===== src/rtl/snd_seq_ctrl_pkg.sv =====
// rtl/snd_seq_ctrl_pkg.sv - shared state encoding and sound descriptor table for the sequencer
package snd_seq_ctrl_pkg;

  typedef enum logic [1:0] {
    ST_IDLE,
    ST_PLAY,
    ST_FETCH,
    ST_END
  } state_t;

  // Descriptor table: LUT start address and sample count per sound id.
  function automatic int snd_base(input int id);
    case (id)
      0:       return 'h040;
      1:       return 'h100;
      2:       return 'h3FE;
      3:       return 'h200;
      default: return 0;
    endcase
  endfunction

  function automatic int snd_len(input int id);
    case (id)
      0:       return 3;
      1:       return 4;
      2:       return 4;
      3:       return 0;
      default: return 0;
    endcase
  endfunction

endpackage


===== src/rtl/snd_tick_gen.sv =====
// rtl/snd_tick_gen.sv - sample-rate divider with synchronous clear and 1-cycle tick
module snd_tick_gen #(
  parameter int DIV = 8
) (
  input  logic clk,
  input  logic rst_n,
  input  logic clr,
  output logic tick
);

  localparam int CW = (DIV > 1) ? $clog2(DIV) : 1;
  localparam logic [CW-1:0] LAST = CW'(DIV - 1);

  logic [CW-1:0] cnt;

  always_ff @(posedge clk) begin
    if (!rst_n || clr) begin
      cnt <= '0;
    end else if (cnt == LAST) begin
      cnt <= '0;
    end else begin
      cnt <= cnt + CW'(1);
    end
  end

  // A clear in cycle t places the first tick DIV cycles later.
  assign tick = (cnt == LAST);

endmodule


===== src/rtl/snd_seq_ctrl.sv =====
// rtl/snd_seq_ctrl.sv - fixed-priority play arbiter and LUT sample sequencer
module snd_seq_ctrl
  import snd_seq_ctrl_pkg::*;
#(
  parameter int N_REQ     = 4,
  parameter int SND_W     = 2,
  parameter int ADDR_W    = 10,
  parameter int DATA_W    = 8,
  parameter int CLK_HZ    = 50000000,
  parameter int SAMPLE_HZ = 8000
) (
  input  logic                   clk,
  input  logic                   rst_n,
  input  logic [N_REQ-1:0]       req,
  input  logic [N_REQ*SND_W-1:0] req_snd,
  input  logic                   stop,
  output logic [N_REQ-1:0]       grant,
  output logic                   busy,
  output logic                   done,
  output logic                   lut_rd_en,
  output logic [ADDR_W-1:0]      lut_addr,
  input  logic [DATA_W-1:0]      lut_data,
  output logic [DATA_W-1:0]      sample_out,
  output logic                   sample_vld
);

  localparam int DIV   = CLK_HZ / SAMPLE_HZ;
  localparam int LEN_W = ADDR_W + 1;
  localparam logic [DATA_W-1:0] MID = {1'b1, {(DATA_W-1){1'b0}}};

  state_t              state, state_nxt;
  logic [ADDR_W-1:0]   base_q;
  logic [LEN_W-1:0]    len_q;
  logic [LEN_W-1:0]    cnt_q;
  logic [DATA_W-1:0]   sample_q;
  logic                tick;
  logic                any_req;
  logic                accept;
  logic [N_REQ-1:0]    pick;
  logic [SND_W-1:0]    pick_snd;

  // Lowest index wins.
  always_comb begin
    any_req  = 1'b0;
    pick     = '0;
    pick_snd = '0;
    for (int i = 0; i < N_REQ; i++) begin
      if (req[i] && !any_req) begin
        any_req  = 1'b1;
        pick[i]  = 1'b1;
        pick_snd = req_snd[i*SND_W +: SND_W];
      end
    end
  end

  assign accept = (state == ST_IDLE) && any_req;

  snd_tick_gen #(
    .DIV(DIV)
  ) u_tick (
    .clk  (clk),
    .rst_n(rst_n),
    .clr  (accept),
    .tick (tick)
  );

  always_comb begin
    state_nxt  = state;
    grant      = '0;
    lut_rd_en  = 1'b0;
    lut_addr   = '0;
    sample_vld = 1'b0;
    done       = 1'b0;
    case (state)
      ST_IDLE: begin
        if (any_req) begin
          grant     = pick;
          state_nxt = (snd_len(int'(pick_snd)) == 0) ? ST_END : ST_PLAY;
        end
      end
      ST_PLAY: begin
        if (stop) begin
          state_nxt = ST_IDLE;
        end else if (tick) begin
          lut_rd_en = 1'b1;
          lut_addr  = base_q + cnt_q[ADDR_W-1:0];
          state_nxt = ST_FETCH;
        end
      end
      ST_FETCH: begin
        if (stop) begin
          state_nxt = ST_IDLE;
        end else begin
          sample_vld = 1'b1;
          state_nxt  = (cnt_q == len_q - LEN_W'(1)) ? ST_END : ST_PLAY;
        end
      end
      ST_END: begin
        done      = !stop;
        state_nxt = ST_IDLE;
      end
      default: state_nxt = ST_IDLE;
    endcase
  end

  assign busy = (state != ST_IDLE);
  // LUT data is presented in the fetch cycle itself, then held in sample_q.
  assign sample_out = sample_vld ? lut_data : sample_q;

  always_ff @(posedge clk) begin
    if (!rst_n) begin
      state    <= ST_IDLE;
      base_q   <= '0;
      len_q    <= '0;
      cnt_q    <= '0;
      sample_q <= MID;
    end else begin
      state <= state_nxt;
      if (accept) begin
        base_q <= ADDR_W'(snd_base(int'(pick_snd)));
        len_q  <= LEN_W'(snd_len(int'(pick_snd)));
        cnt_q  <= '0;
      end
      if (sample_vld) begin
        sample_q <= lut_data;
        cnt_q    <= cnt_q + LEN_W'(1);
      end
      if (busy && (stop || state == ST_END)) begin
        sample_q <= MID;
      end
    end
  end

endmodule


===== config.mk =====
export PLATFORM = asap7
export DESIGN_NAME = snd_seq_ctrl
export DESIGN_NICKNAME = d
export VERILOG_FILES = /design/src/rtl/snd_seq_ctrl_pkg.sv /design/src/rtl/snd_tick_gen.sv /design/src/rtl/snd_seq_ctrl.sv
export SDC_FILE = /design/constraint.sdc
export NUM_CORES = 1
export LEC_CHECK = 0
export ABC_AREA = 1
export BUFFER_PORTS_ARGS = -buffer_cell BUFx2_ASAP7_75t_R
export CAP_MARGIN = 0
export CELL_PAD_IN_SITES_DETAIL_PLACEMENT = 1
export CELL_PAD_IN_SITES_GLOBAL_PLACEMENT = 2
export CORE_MARGIN = 1
export CORE_UTILIZATION = 39
export CORNER = BC
export CTS_CLUSTER_DIAMETER = 15
export DETAILED_ROUTE_END_ITERATION = 12
export PLACE_DENSITY = 0.86
export SYNTH_ARGS = -nofsm -noshare
export SYNTH_HDL_FRONTEND = slang
export SYNTH_SLANG_ARGS = --single-unit

===== constraint.sdc =====
# times in ps, capacitances in fF
create_clock -name clk -period 483 [get_ports clk]
set_clock_uncertainty 15 [all_clocks]
set_input_delay 120.75 -clock clk [delete_from_list [all_inputs] [get_ports clk]]
set_output_delay 120.75 -clock clk [all_outputs]
set_load 2 [all_outputs]

* Yosys cells after proc, flatten, opt, wreduce, memory -nomap -nowiden
Cells that the tools add are included.
** Operators by class
- Reductions and logical operators :: 21
- Bitwise logic cells :: 1
- Add/subtract/negate cells :: 4
- Shifts and indexed selects :: 0
- $lt $le $gt $ge :: 0
- Eq/ne operators :: 10
- $mul :: 0
- Muxes and demuxes :: 36
- Div/mod/pow operators :: 0
** Operators with widths (number)
- $pmux W32 S3 :: 1
- $mux W32 :: 2
- $pmux W10 S4 :: 1
- $logic_not A32 Y1 :: 1
- $mux W10 :: 3
- $mux W11 :: 2
- $mux W2 :: 10
- $add A13 B1 Y13 const B :: 1
- $eq A13 B13 Y1 const B :: 1
- $mux W1 :: 13
- $add A11 B1 Y11 const B :: 1
- $eq A11 B11 Y1 :: 1
- $sub A11 B1 Y11 const B :: 1
- $add A10 B10 Y10 :: 1
- $eq A2 B2 Y1 const B :: 4
- $mux W4 :: 2
- $mux W8 :: 1
- $pmux W2 S4 :: 1
- $reduce_or A2 Y1 :: 3
- $logic_and A1 B1 Y1 :: 5
- $logic_not A1 Y1 :: 5
- $eq A2 B1 Y1 const B :: 2
- $logic_not A2 Y1 :: 2
- $reduce_bool A2 Y1 :: 2
- 5 further kinds :: 6
** Word-level totals
- ROM bits :: 0
- Flip-flop bits (word level) :: 55
- Output and inout port bits :: 26
- Bits of input ports :: 23
- Bits in writable memories :: 0
- Memories kept :: 0
- Word-level logic and storage cells :: 78
- Bits in latches :: 0

* Depth between registers and ports, before layout
Gate-level depths: netlist of run 1.
- Depth after elaboration :: 19
- Depth in mapped cells :: 8
- Mapped depth without buffers :: 8

* Hierarchy
From an unflattened synthesis of run 1, not the netlist that was laid out.
** Unflattened totals
- Cells, all modules :: 356
- Area, all modules :: 41.976 um2
** By module, submodules not included
- snd_seq_ctrl :: area an instance 29.597 um2, sequential area each 7.582 um2, instances 1, cells each 261
- snd_tick_gen :: area an instance 12.378 um2, sequential area each 3.791 um2, instances 1, cells each 95

* Worst setup path after synthesis of run 1
Ideal clock, no wire load.
- Kind :: input to output
- Start :: in stop
- End :: out lut_addr[1]
- Stages on the path :: 6
- Buffers on the path :: 0
- Setup slack :: 126.8 ps
- Data required time :: 347.2 ps
- Arrival time :: 220.4 ps
- Cells stage by stage :: INVx1 > AND3x1 > INVx1 > NOR3x2 > INVx1 > AOI21x1
** Between the ends
- Longest elaborated chain between the ends :: 2
** RTL lines
- from (decl) :: RTL line snd_seq_ctrl.sv:16 : input logic stop,
- $mux W10 :: RTL line snd_seq_ctrl.sv:82 : if (stop) begin
- $mux W10 :: RTL line snd_seq_ctrl.sv:74 : case (state)
- to (decl) :: RTL line snd_seq_ctrl.sv:21 : output logic [ADDR_W-1:0] lut_addr,
Every way passes these cells.

* Worst setup path after layout of run 1
- Start :: in stop
- End :: out lut_addr[5]
Same word-level chain as after synthesis.

==> metrics.txt, run 1 <==
run status finished, final reports clean; top cells by count, synth NAND2x1_ASAP7_75t_R, DFFHQNx1_ASAP7_75t_R, INVx1_ASAP7_75t_R; buffer levels on the longest clock path 2; minimum setup slack in the final design between 80 and 90 ps; Final HPWL DP just under 600 um; iteration count of the initial detailed-routing pass 2; number of nets with antenna violations after routing 0; Worst R2R End cnt_q[5]; Post-Synthesis Cell Area approximately 40 um^2; placement-stage worst setup slack roughly 85 ps; maximum vdd ir drop 0.00178 V; non-filler cells, final around 450; global-route wire length before repair ~1200 um; Hold Crit Class flop to flop; total of max-cap violations 0; Async S/R FF share, synth 0%; summed area of non-filler cells in the final layout about 45 um^2; Pwr per Cell Area about 6500 nW/um^2; sequential cell area fraction in the yosys report between 20 and 30%; vertical die dimension ~12 um; area of the multi-input gates around 25 um^2; most numerous cell in the Yosys netlist NAND2x1_ASAP7_75t_R; number of cells on the worst reg-to-reg path 7; cell depth of the worst min-delay path 1; final wirelength a little over 700 um; Routed WL per cell about 1.6 um; period utilisation layout ~82%; required time reported for the critical path endpoint about 350 ps; share of cells above drive strength 1 between 30 and 40%; Die W between 10 and 15 um; insertion delay of the later-clocked pin in the worst-skew pair between 40 and 50 ps; CTS tree built; post-synthesis cell type with the largest combined area DFFHQNx1_ASAP7_75t_R; syn nets 350; synthesized area per cell 0.119 um^2; number of port buffers 48; critical path startpoint category primary input; number of I/O pins a little under 50; CORE AREA 96.6 um^2; buffer count from post-CTS setup fixing 0; time the worst path needs with I/O delays and setup approximately 400 ps; Final Net Count between 300 and 400; die area around 140 um^2; std cell rows 36; Area Overhead vs Synth 15.3%; number of antenna cells inserted 0; predominant post-synthesis flop cell DFFHQNx1_ASAP7_75t_R; Worst Hold Endpoint base_q[6]; Via-to-Cell Ratio 6.02; Post-Synthesis Cells roughly 330; clock tree sinks 39; total grt overflow 0; leakage power roughly 28 nW; clock buffer count from CTS 5; Sequential Area approximately 11 um^2; summed negative setup slack over all endpoints 0 ps; pin slew with the least headroom to its limit slightly above 60 ps; number of hold buffers added after CTS 0; area share of the leading cell type in the synthesized netlist a little under 30%; highest achievable clock rate roughly 2500 MHz; type of element capturing the critical path primary output; worst reg2reg setup slack ~270 ps; placed cell area between 40 and 50 um^2; DRC violation count after routing 0; max-slew violation count 0; PostCTS Resize Cnt 0; hold path startpoint base_q[6]; flops & latches, synth 39; pin count of the biggest net entering global routing 21; Starting Density about two fifths; overall fraction of global-route tracks in use around 6.3%; arrival time at the worst endpoint 261 ps; overall via count from detail_route 2695; vias in the first global route 2748; number of cells in the design after placement between 400 and 500; Clock transition at path regs between 20 and 30 ps; Crit Reg-Reg Startpoint state[0]; top cells by area in the synthesized netlist DFFHQNx1_ASAP7_75t_R, NAND2x1_ASAP7_75t_R, NOR2x1_ASAP7_75t_R; setup repair after global routing missed its margin false; count of unique library cells instantiated by Yosys 34; buffer type at the clock tree root BUFx2_ASAP7_75t_R; type of the worst setup path primary input to primary output; total of fill cells in the finished design 691; Placer Congestion around 0.51; count of routing violations after the opening detailed-route iteration 45; worst hold margin 28.3 ps; maximum fanout along the worst path 9; maximum level of the CTS H-tree 2; count of final setup violators 0; hold violation total from the final report 0; Worst slew margin just over 80%; Yosys warning count 1
-- cells by family after synthesis --
| logic type | Yosys count | synth area share (%) |
|---|---|---|
| adders and majority gates | 1 | 0.337 |
| DFF | 39 | 29.2 |
| buffers and inverters | 50 | 6.66 |
| AOI/OAI and AO/OA | 70 | 19.4 |
| xor gates and xnor gates | 9 | 3.71 |
| and+or+nand+nor | 158 | 40.7 |
-- per-layer routing --
metal | share of wire [%] | global-route usage (%) | routed length, um
M7 | 0 | 0 | 0
M5 | 5.8 | 2.55 | 41
M4 | 4.1 | 1.68 | 29
M2 | 41 | 13.8 | 295
M6 | 0 | 0 | 0
M3 | 48 | 12.7 | 345
-- area by class of cell --
| type | count | area share [%] |
|---|---|---|
| repair buffers | 49 | 7.99 |
| flip-flops and latches | 39 | 25.3 |
| well taps | 72 | 4.68 |
| multi-input cells | 238 | 55.6 |
| clock inverters | 2 | 0.325 |
| inverters | 42 | 4.25 |
| clock buffers | 6 | 1.79 |
-- report_power, final --
group / switching (mW) / internal, mW / leakage, nW
registers: 0.00549 / 0.128 / 6.36
logic: 0.0384 / 0.0293 / 21.3
clock network: 0.0449 / 0.0440 / 0.772
total: 0.0888 / 0.201 / 28.4
-- state kept, by name, indices dropped and copies added (netlist names) --
| register | count |
|---|---|
| u_tick.cnt | 13 |
| len_q | 1 |
| cnt_q | 11 |
| sample_q | 8 |
| state | 2 |
| base_q | 4 |
-- critical path, cell delays in order --
cell	delay (ps)
BUFx2_ASAP7_75t_R	14
INVx1_ASAP7_75t_R	8
AND3x1_ASAP7_75t_R	15
INVx1_ASAP7_75t_R	19
NOR3x2_ASAP7_75t_R	28
INVx1_ASAP7_75t_R	24
NOR2x1_ASAP7_75t_R	12
BUFx2_ASAP7_75t_R	17
-- worst max path at each step --
stage               from          end  cells after the start
floorplan           stop  lut_addr[1]                      6
global placement    stop  lut_addr[1]                      8
detailed placement  stop  lut_addr[5]                      8
CTS                 stop  lut_addr[5]                      8
global route        stop  lut_addr[5]                      8
finish              stop  lut_addr[5]                      8
-- through the flow --
| stage | utilization [%] | power (mW) |
|---|---|---|
| floorplan | - | 0.194 |
| global placement | 45.5 | 0.206 |
| detailed placement | 45.5 | 0.207 |
| CTS | 46.5 | 0.292 |
| global route | 46.5 | 0.299 |
| finish | 46.5 | 0.290 |
-- layout by cell type, fill, tap and decap left out, types with 14 or more instances in the layout --
| master | count |
|---|---|
| AO21x1_ASAP7_75t_R | 15 |
| DFFHQNx1_ASAP7_75t_R | 39 |
| OAI21x1_ASAP7_75t_R | 16 |
| BUFx2_ASAP7_75t_R | 53 |
| AND3x1_ASAP7_75t_R | 14 |
| NOR2x1_ASAP7_75t_R | 32 |
| OA21x2_ASAP7_75t_R | 16 |
| NAND2x1_ASAP7_75t_R | 51 |
| AND2x2_ASAP7_75t_R | 28 |
| INVx1_ASAP7_75t_R | 38 |
| AOI21x1_ASAP7_75t_R | 20 |
(Power assumes the default switching activity.)
==> run 2: changes to the inputs <==
- CORE_UTILIZATION: 39 -> 33
- PLACE_DENSITY: 0.86 -> 0.78
- clock period: 483 -> 340 ps (I/O delays scaled with it)
==> metrics.txt, run 2 (synthesis gave the netlist of run 1 again) <==
summed negative setup slack over all endpoints 0 ps (unchanged); buffer type at the clock tree root BUFx4_ASAP7_75t_R; pin count of the biggest net entering global routing 15 (-29%); total grt overflow 0 (unchanged); number of antenna cells inserted 0 (unchanged); Worst slew margin 80.2% (-0.33 points); placed cell area 44.2 um^2 (+0.60%); Die W 12.9 um (+7.3%); most common cell after layout, fill and taps aside NAND2x1_ASAP7_75t_R; buffer count from post-CTS setup fixing 0 (unchanged); Placer Congestion 0.508 (+0.42%); final wirelength 720 um (+1.1%); highest achievable clock rate 3070 MHz; area of the multi-input gates 25.0 um^2 (unchanged); Top Metal Used M5; detailed-routing wirelength on M2 293 um (-0.68%); Routed WL per cell 1.58 um (-0.43%); clock buffer count from CTS 5 (unchanged); Area Overhead vs Synth 16.5%; cell type with the highest occurrence count on the critical path INVx1_ASAP7_75t_R; time the worst path needs with I/O delays and setup between 300 and 400 ps; iteration count of the initial detailed-routing pass 4 (+2); std cell rows 39 (+8.3%); Pwr per Cell Area 9610 nW/um^2 (+49%); total of max-cap violations 0 (unchanged); largest stage delay on the critical path 24 ps (-4 ps); arrival time at the worst endpoint 226 ps (-35 ps); count of routing violations after the opening detailed-route iteration 29 (-36%); Final Net Count 399 (+0.25%); Routed M3 length 363 um (+5.2%); highest-delay cell along the critical path NOR3x2_ASAP7_75t_R; vertical die dimension 12.9 um (+7.3%); clock tree sinks 39 (unchanged); hold violation total from the final report 0 (unchanged); maximum fanout along the worst path 9 (unchanged); worst reg2reg setup slack 145 ps (-126 ps); number of cells on the worst reg-to-reg path 7 (unchanged); Clock transition at path regs 19 ps (-10 ps); number of hold buffers added after CTS 0 (unchanged); leakage power 28.8 nW (+1.4%); Hold Crit Class flop to flop; DRC violation count after routing 0 (unchanged); buffer levels on the longest clock path 2 (unchanged); type of element capturing the critical path primary output; Largest Register u_tick.cnt; pin slew with the least headroom to its limit 63.3 ps (+1.04 ps); insertion delay of the later-clocked pin in the worst-skew pair 43 ps (+2 ps); period utilisation layout 95.8%; CORE AREA 114 um^2 (+18%); total of fill cells in the finished design 741 (+7.2%); Final HPWL DP 590 um (+0.68%); ordered list of cells on the worst path BUFx2 > INVx1 > AND3x1 > INVx1 > NOR3x2 > INVx1 > AOI21x1 > BUFx2; maximum vdd ir drop 0.00418 V (+130%); CTS tree built; number of port buffers 48 (unchanged); global-route wire length before repair 1180 um (-2.6%); setup repair after global routing missed its margin false; PostCTS Resize Cnt 0 (unchanged); overall fraction of global-route tracks in use 5.46% (-0.84 points); die area 166 um^2 (+15%); run status finished, final reports clean; number of I/O pins 49 (unchanged); count of final setup violators 0 (unchanged); type of the worst setup path primary input to primary output; max-slew violation count 0 (unchanged); critical path startpoint category primary input; highest-count cells in the layout ignoring fill and taps NAND2x1_ASAP7_75t_R, BUFx2_ASAP7_75t_R, DFFHQNx1_ASAP7_75t_R; summed area of non-filler cells in the final layout 45.4 um^2 (+1.1%); vias in the first global route 2717 (-1.1%); top flop regs u_tick.cnt (13), cnt_q (11), sample_q (8); share of cells above drive strength 1 36.6% (+0.17 points); cell depth of the worst min-delay path 1 (unchanged); Starting Density 34.3% (-6.1 points); maximum level of the CTS H-tree 2 (unchanged); overall via count from detail_route 2688 (-0.26%); number of nets with antenna violations after routing 0 (unchanged); required time reported for the critical path endpoint 240 ps (-107 ps); routed wl M4 32 um (+10%); Via-to-Cell Ratio 5.91 (-1.8%); max FFs per register 13 (unchanged); Sequential Area 11.4 um^2 (unchanged)
-- run 2: cell count changes in the layout (fill, tap and decap cells not counted), sizes merged --
cell	previous run	this run
INV	44	42
BUF	55	58
-- run 2: worst paths after layout --
| check | start | end |
|---|---|---|
| max | stop | lut_addr[1] |
| min reg2reg | base_q[6] | base_q[6] |
| min | base_q[6] | base_q[6] |
| max reg2reg | cnt_q[2] | cnt_q[9] |
-- run 2: cell type report --
class,count,share of cell area [%]
inverter,42,4.21
tap,78,5.01
clock buffer,8,2.60
sequential,39,25.0
multi-input combinational,238,55.0
timing repair buffer,50,8.09
-- run 2: through the flow --
stage          hold slack [ps]  utilization [%]  instances  setup slack [ps]  total power, mW
3_3_place_gp              27.9             38.9        447              16.5            0.294
6_report                  28.0             39.9        455              14.1            0.436
4_1_cts                   28.6             39.9        455              13.8            0.440
2_1_floorplan             24.9                -        327              55.3            0.276
3_5_place_dp              28.3             38.9        447              14.0            0.294
5_1_grt                   29.9             39.9        455              6.35            0.449
-- run 2: per-layer routing --
| metal | vias to the layer above | track usage [%] |
|---|---|---|
| M5 | 0 | 2.10 |
| M1 | 1144 | - |
| M3 | 80 | 11.2 |
| M7 | - | 0 |
| M6 | 0 | 0 |
| M4 | 39 | 1.69 |
| M2 | 1425 | 11.6 |
-- run 2: power breakdown --
part	internal, mW	switching (mW)	total [mW]
logic	0.0418	0.0547	0.0966
clock network	0.0884	0.0617	0.150
registers	0.182	0.00802	0.190
-- run 2: critical path, delay by kind of cell --
kind,cells,cell delay [ps]
AO/OA/AOI/OAI,1,13
buffers and inverters,5,80
AND/OR/NAND/NOR,2,45
==> run 3: changes to the inputs <==
- CORE_ASPECT_RATIO: not set -> 0.6
==> metrics.txt, run 3 (synthesis gave the netlist of run 1 again) <==
type of element capturing the critical path primary output; top flop regs u_tick.cnt (13), cnt_q (11), sample_q (8); buffer count from post-CTS setup fixing 0 (unchanged); switching power total 122 uW (-1.9%); Final Net Count 400 (+0.25%); overall via count from detail_route 2771 (+3.1%); number of I/O pins 49 (unchanged); most common cell after layout, fill and taps aside NAND2x1_ASAP7_75t_R; global-route wire length before repair 1310 um (+11%); Layout Utilization 39.5% (-0.46 points); Area Overhead vs Synth 14.7%; switching share of total power 29.9% (+1.4 points); number of port buffers 48 (unchanged); Pwr per Cell Area 9140 nW/um^2 (-4.9%); buffer type at the clock tree root BUFx4_ASAP7_75t_R; required time reported for the critical path endpoint 240 ps (about the same); Routed M3 length 302 um (-17%); area of the multi-input gates 25.0 um^2 (unchanged); DRC violation count after routing 0 (unchanged); maximum fanout along the worst path 6 (-3); Int Pwr 286 uW (-8.2%); highest achievable clock rate 3070 MHz (about the same); Hold Crit Class flop to flop; summed negative setup slack over all endpoints 0 ps (unchanged); placed cell area 43.8 um^2 (-0.86%); time the worst path needs with I/O delays and setup 326 ps (-0.210 ps); number of hold buffers added after CTS 0 (unchanged); type of the worst setup path flop to primary output; maximum vdd ir drop 0.00235 V (-44%); total of max-cap violations 0 (unchanged); hold violation total from the final report 0 (unchanged); number of antenna cells inserted 0 (unchanged); Routed WL per cell 1.88 um (+19%); setup repair after global routing missed its margin false; Clk pwr share 29.5% (-4.9 points); max-slew violation count 0 (unchanged); maximum level of the CTS H-tree 2 (unchanged); Placer Congestion 0.534 (+5.1%); count of routing violations after the opening detailed-route iteration 26 (-10%); Top Metal Used M5; highest-delay cell along the critical path DFFHQNx1_ASAP7_75t_R; Final HPWL DP 680 um (+15%); run status finished, final reports clean; arrival time at the worst endpoint 226 ps (about the same); detailed-routing wirelength on M2 419 um (+43%); final wirelength 820 um (+14%); highest-count cells in the layout ignoring fill and taps NAND2x1_ASAP7_75t_R, BUFx2_ASAP7_75t_R, DFFHQNx1_ASAP7_75t_R; share of total power in combinational logic 24.0% (+1.9 points); power share of the sequential group 46.5% (+3.0 points); CORE AREA 113 um^2 (-0.38%); iteration count of the initial detailed-routing pass 2 (-2); pin slew with the least headroom to its limit 64.8 ps (+1.49 ps); pin count of the biggest net entering global routing 15 (unchanged); clock tree sinks 39 (unchanged); Worst slew margin 79.8% (-0.47 points); vias in the first global route 2691 (-0.96%); die area 167 um^2 (+0.86%); insertion delay of the later-clocked pin in the worst-skew pair 43 ps (about the same); max FFs per register 13 (unchanged); leakage power 28.7 nW (-0.25%); Via-to-Cell Ratio 6.34 (+7.3%); number of nets with antenna violations after routing 0 (unchanged); cell type with the highest occurrence count on the critical path NOR2x1_ASAP7_75t_R; overall fraction of global-route tracks in use 6.10% (+0.64 points); clock buffer count from CTS 5 (unchanged); PostCTS Resize Cnt 0 (unchanged); buffer levels on the longest clock path 2 (unchanged); largest stage delay on the critical path 54 ps (+30 ps); total of fill cells in the finished design 724 (-2.3%); count of final setup violators 0 (unchanged); routed wl M4 71 um (+120%); ordered list of cells on the worst path INVx1 > OR4x1 > NOR2x1 > XOR2x2 > NOR2x1 > BUFx2; Largest Register u_tick.cnt; critical path startpoint category flop; share of cells above drive strength 1 36.6% (unchanged); vertical die dimension 10.4 um (-19%); Clock transition at path regs 18 ps (about the same); summed area of non-filler cells in the final layout 44.7 um^2 (-1.5%); CTS tree built; std cell rows 30 (-23%); Die W 16.0 um (+25%); Sequential Area 11.4 um^2 (unchanged); period utilisation layout 95.8% (about the same); total grt overflow 0 (unchanged); Starting Density 34.4% (+0.13 points)
-- run 3: cell types whose count changed in the layout (fill, tap and decap cells not counted) --
cell                change
BUFx24_ASAP7_75t_R      -1
BUFx4f_ASAP7_75t_R      -1
BUFx12_ASAP7_75t_R      +1
BUFx6f_ASAP7_75t_R      +1
-- run 3: per-stage QoR --
| stage | instances | hold slack, ps | setup slack, ps | power, mW |
|---|---|---|---|---|
| final | 437 | 26.5 | 14.3 | 0.409 |
| after CTS | 437 | 26.6 | 12.1 | 0.411 |
| after detailed placement | 430 | 26.2 | 14.5 | 0.295 |
| after global placement | 430 | 26.4 | 17.9 | 0.295 |
| after global routing | 437 | 27.7 | 3.71 | 0.420 |
| after floorplan | 327 | 24.9 | 55.3 | 0.276 |
-- run 3: per-layer routing --
| layer | GRT usage, % | vias to the layer above |
|---|---|---|
| M1 | - | 1145 |
| M2 | 16.5 | 1461 |
| M3 | 9.39 | 135 |
| M4 | 2.62 | 30 |
| M5 | 1.47 | 0 |
| M6 | 0 | 0 |
| M7 | 0 | - |
-- run 3: final timing paths --
check	start	endpoint	slack [ps]	cells after the start
max	cnt_q[3]	lut_addr[5]	14	6
min	base_q[6]	base_q[6]	27	1
max reg2reg	state[0]	cnt_q[2]	133	8
min reg2reg	base_q[6]	base_q[6]	27	1
-- run 3: final cells by class --
cell class,instances,area share (%)
Clock buffer,7,1.92
Inverter,42,4.27
Multi-Input combinational cell,238,55.9
Sequential cell,39,25.4
Tap cell,60,3.91
Timing Repair Buffer,51,8.55
-- run 3: power groups by stage --
stage | clock network [mW] | registers, mW | logic [mW]
after floorplan | 0 | 0.194 | 0.0813
after global placement | 0 | 0.196 | 0.0985
after detailed placement | 0 | 0.196 | 0.0988
after CTS | 0.122 | 0.190 | 0.0990
after global routing | 0.127 | 0.190 | 0.103
final | 0.120 | 0.190 | 0.0982
-- run 3: critical path, delay by kind of cell, from the launching register on --
family / cells / cell delay, ps
flops: 1 / 54
buf+inv: 2 / 44
simple gates: 3 / 58
xor+xnor: 1 / 26
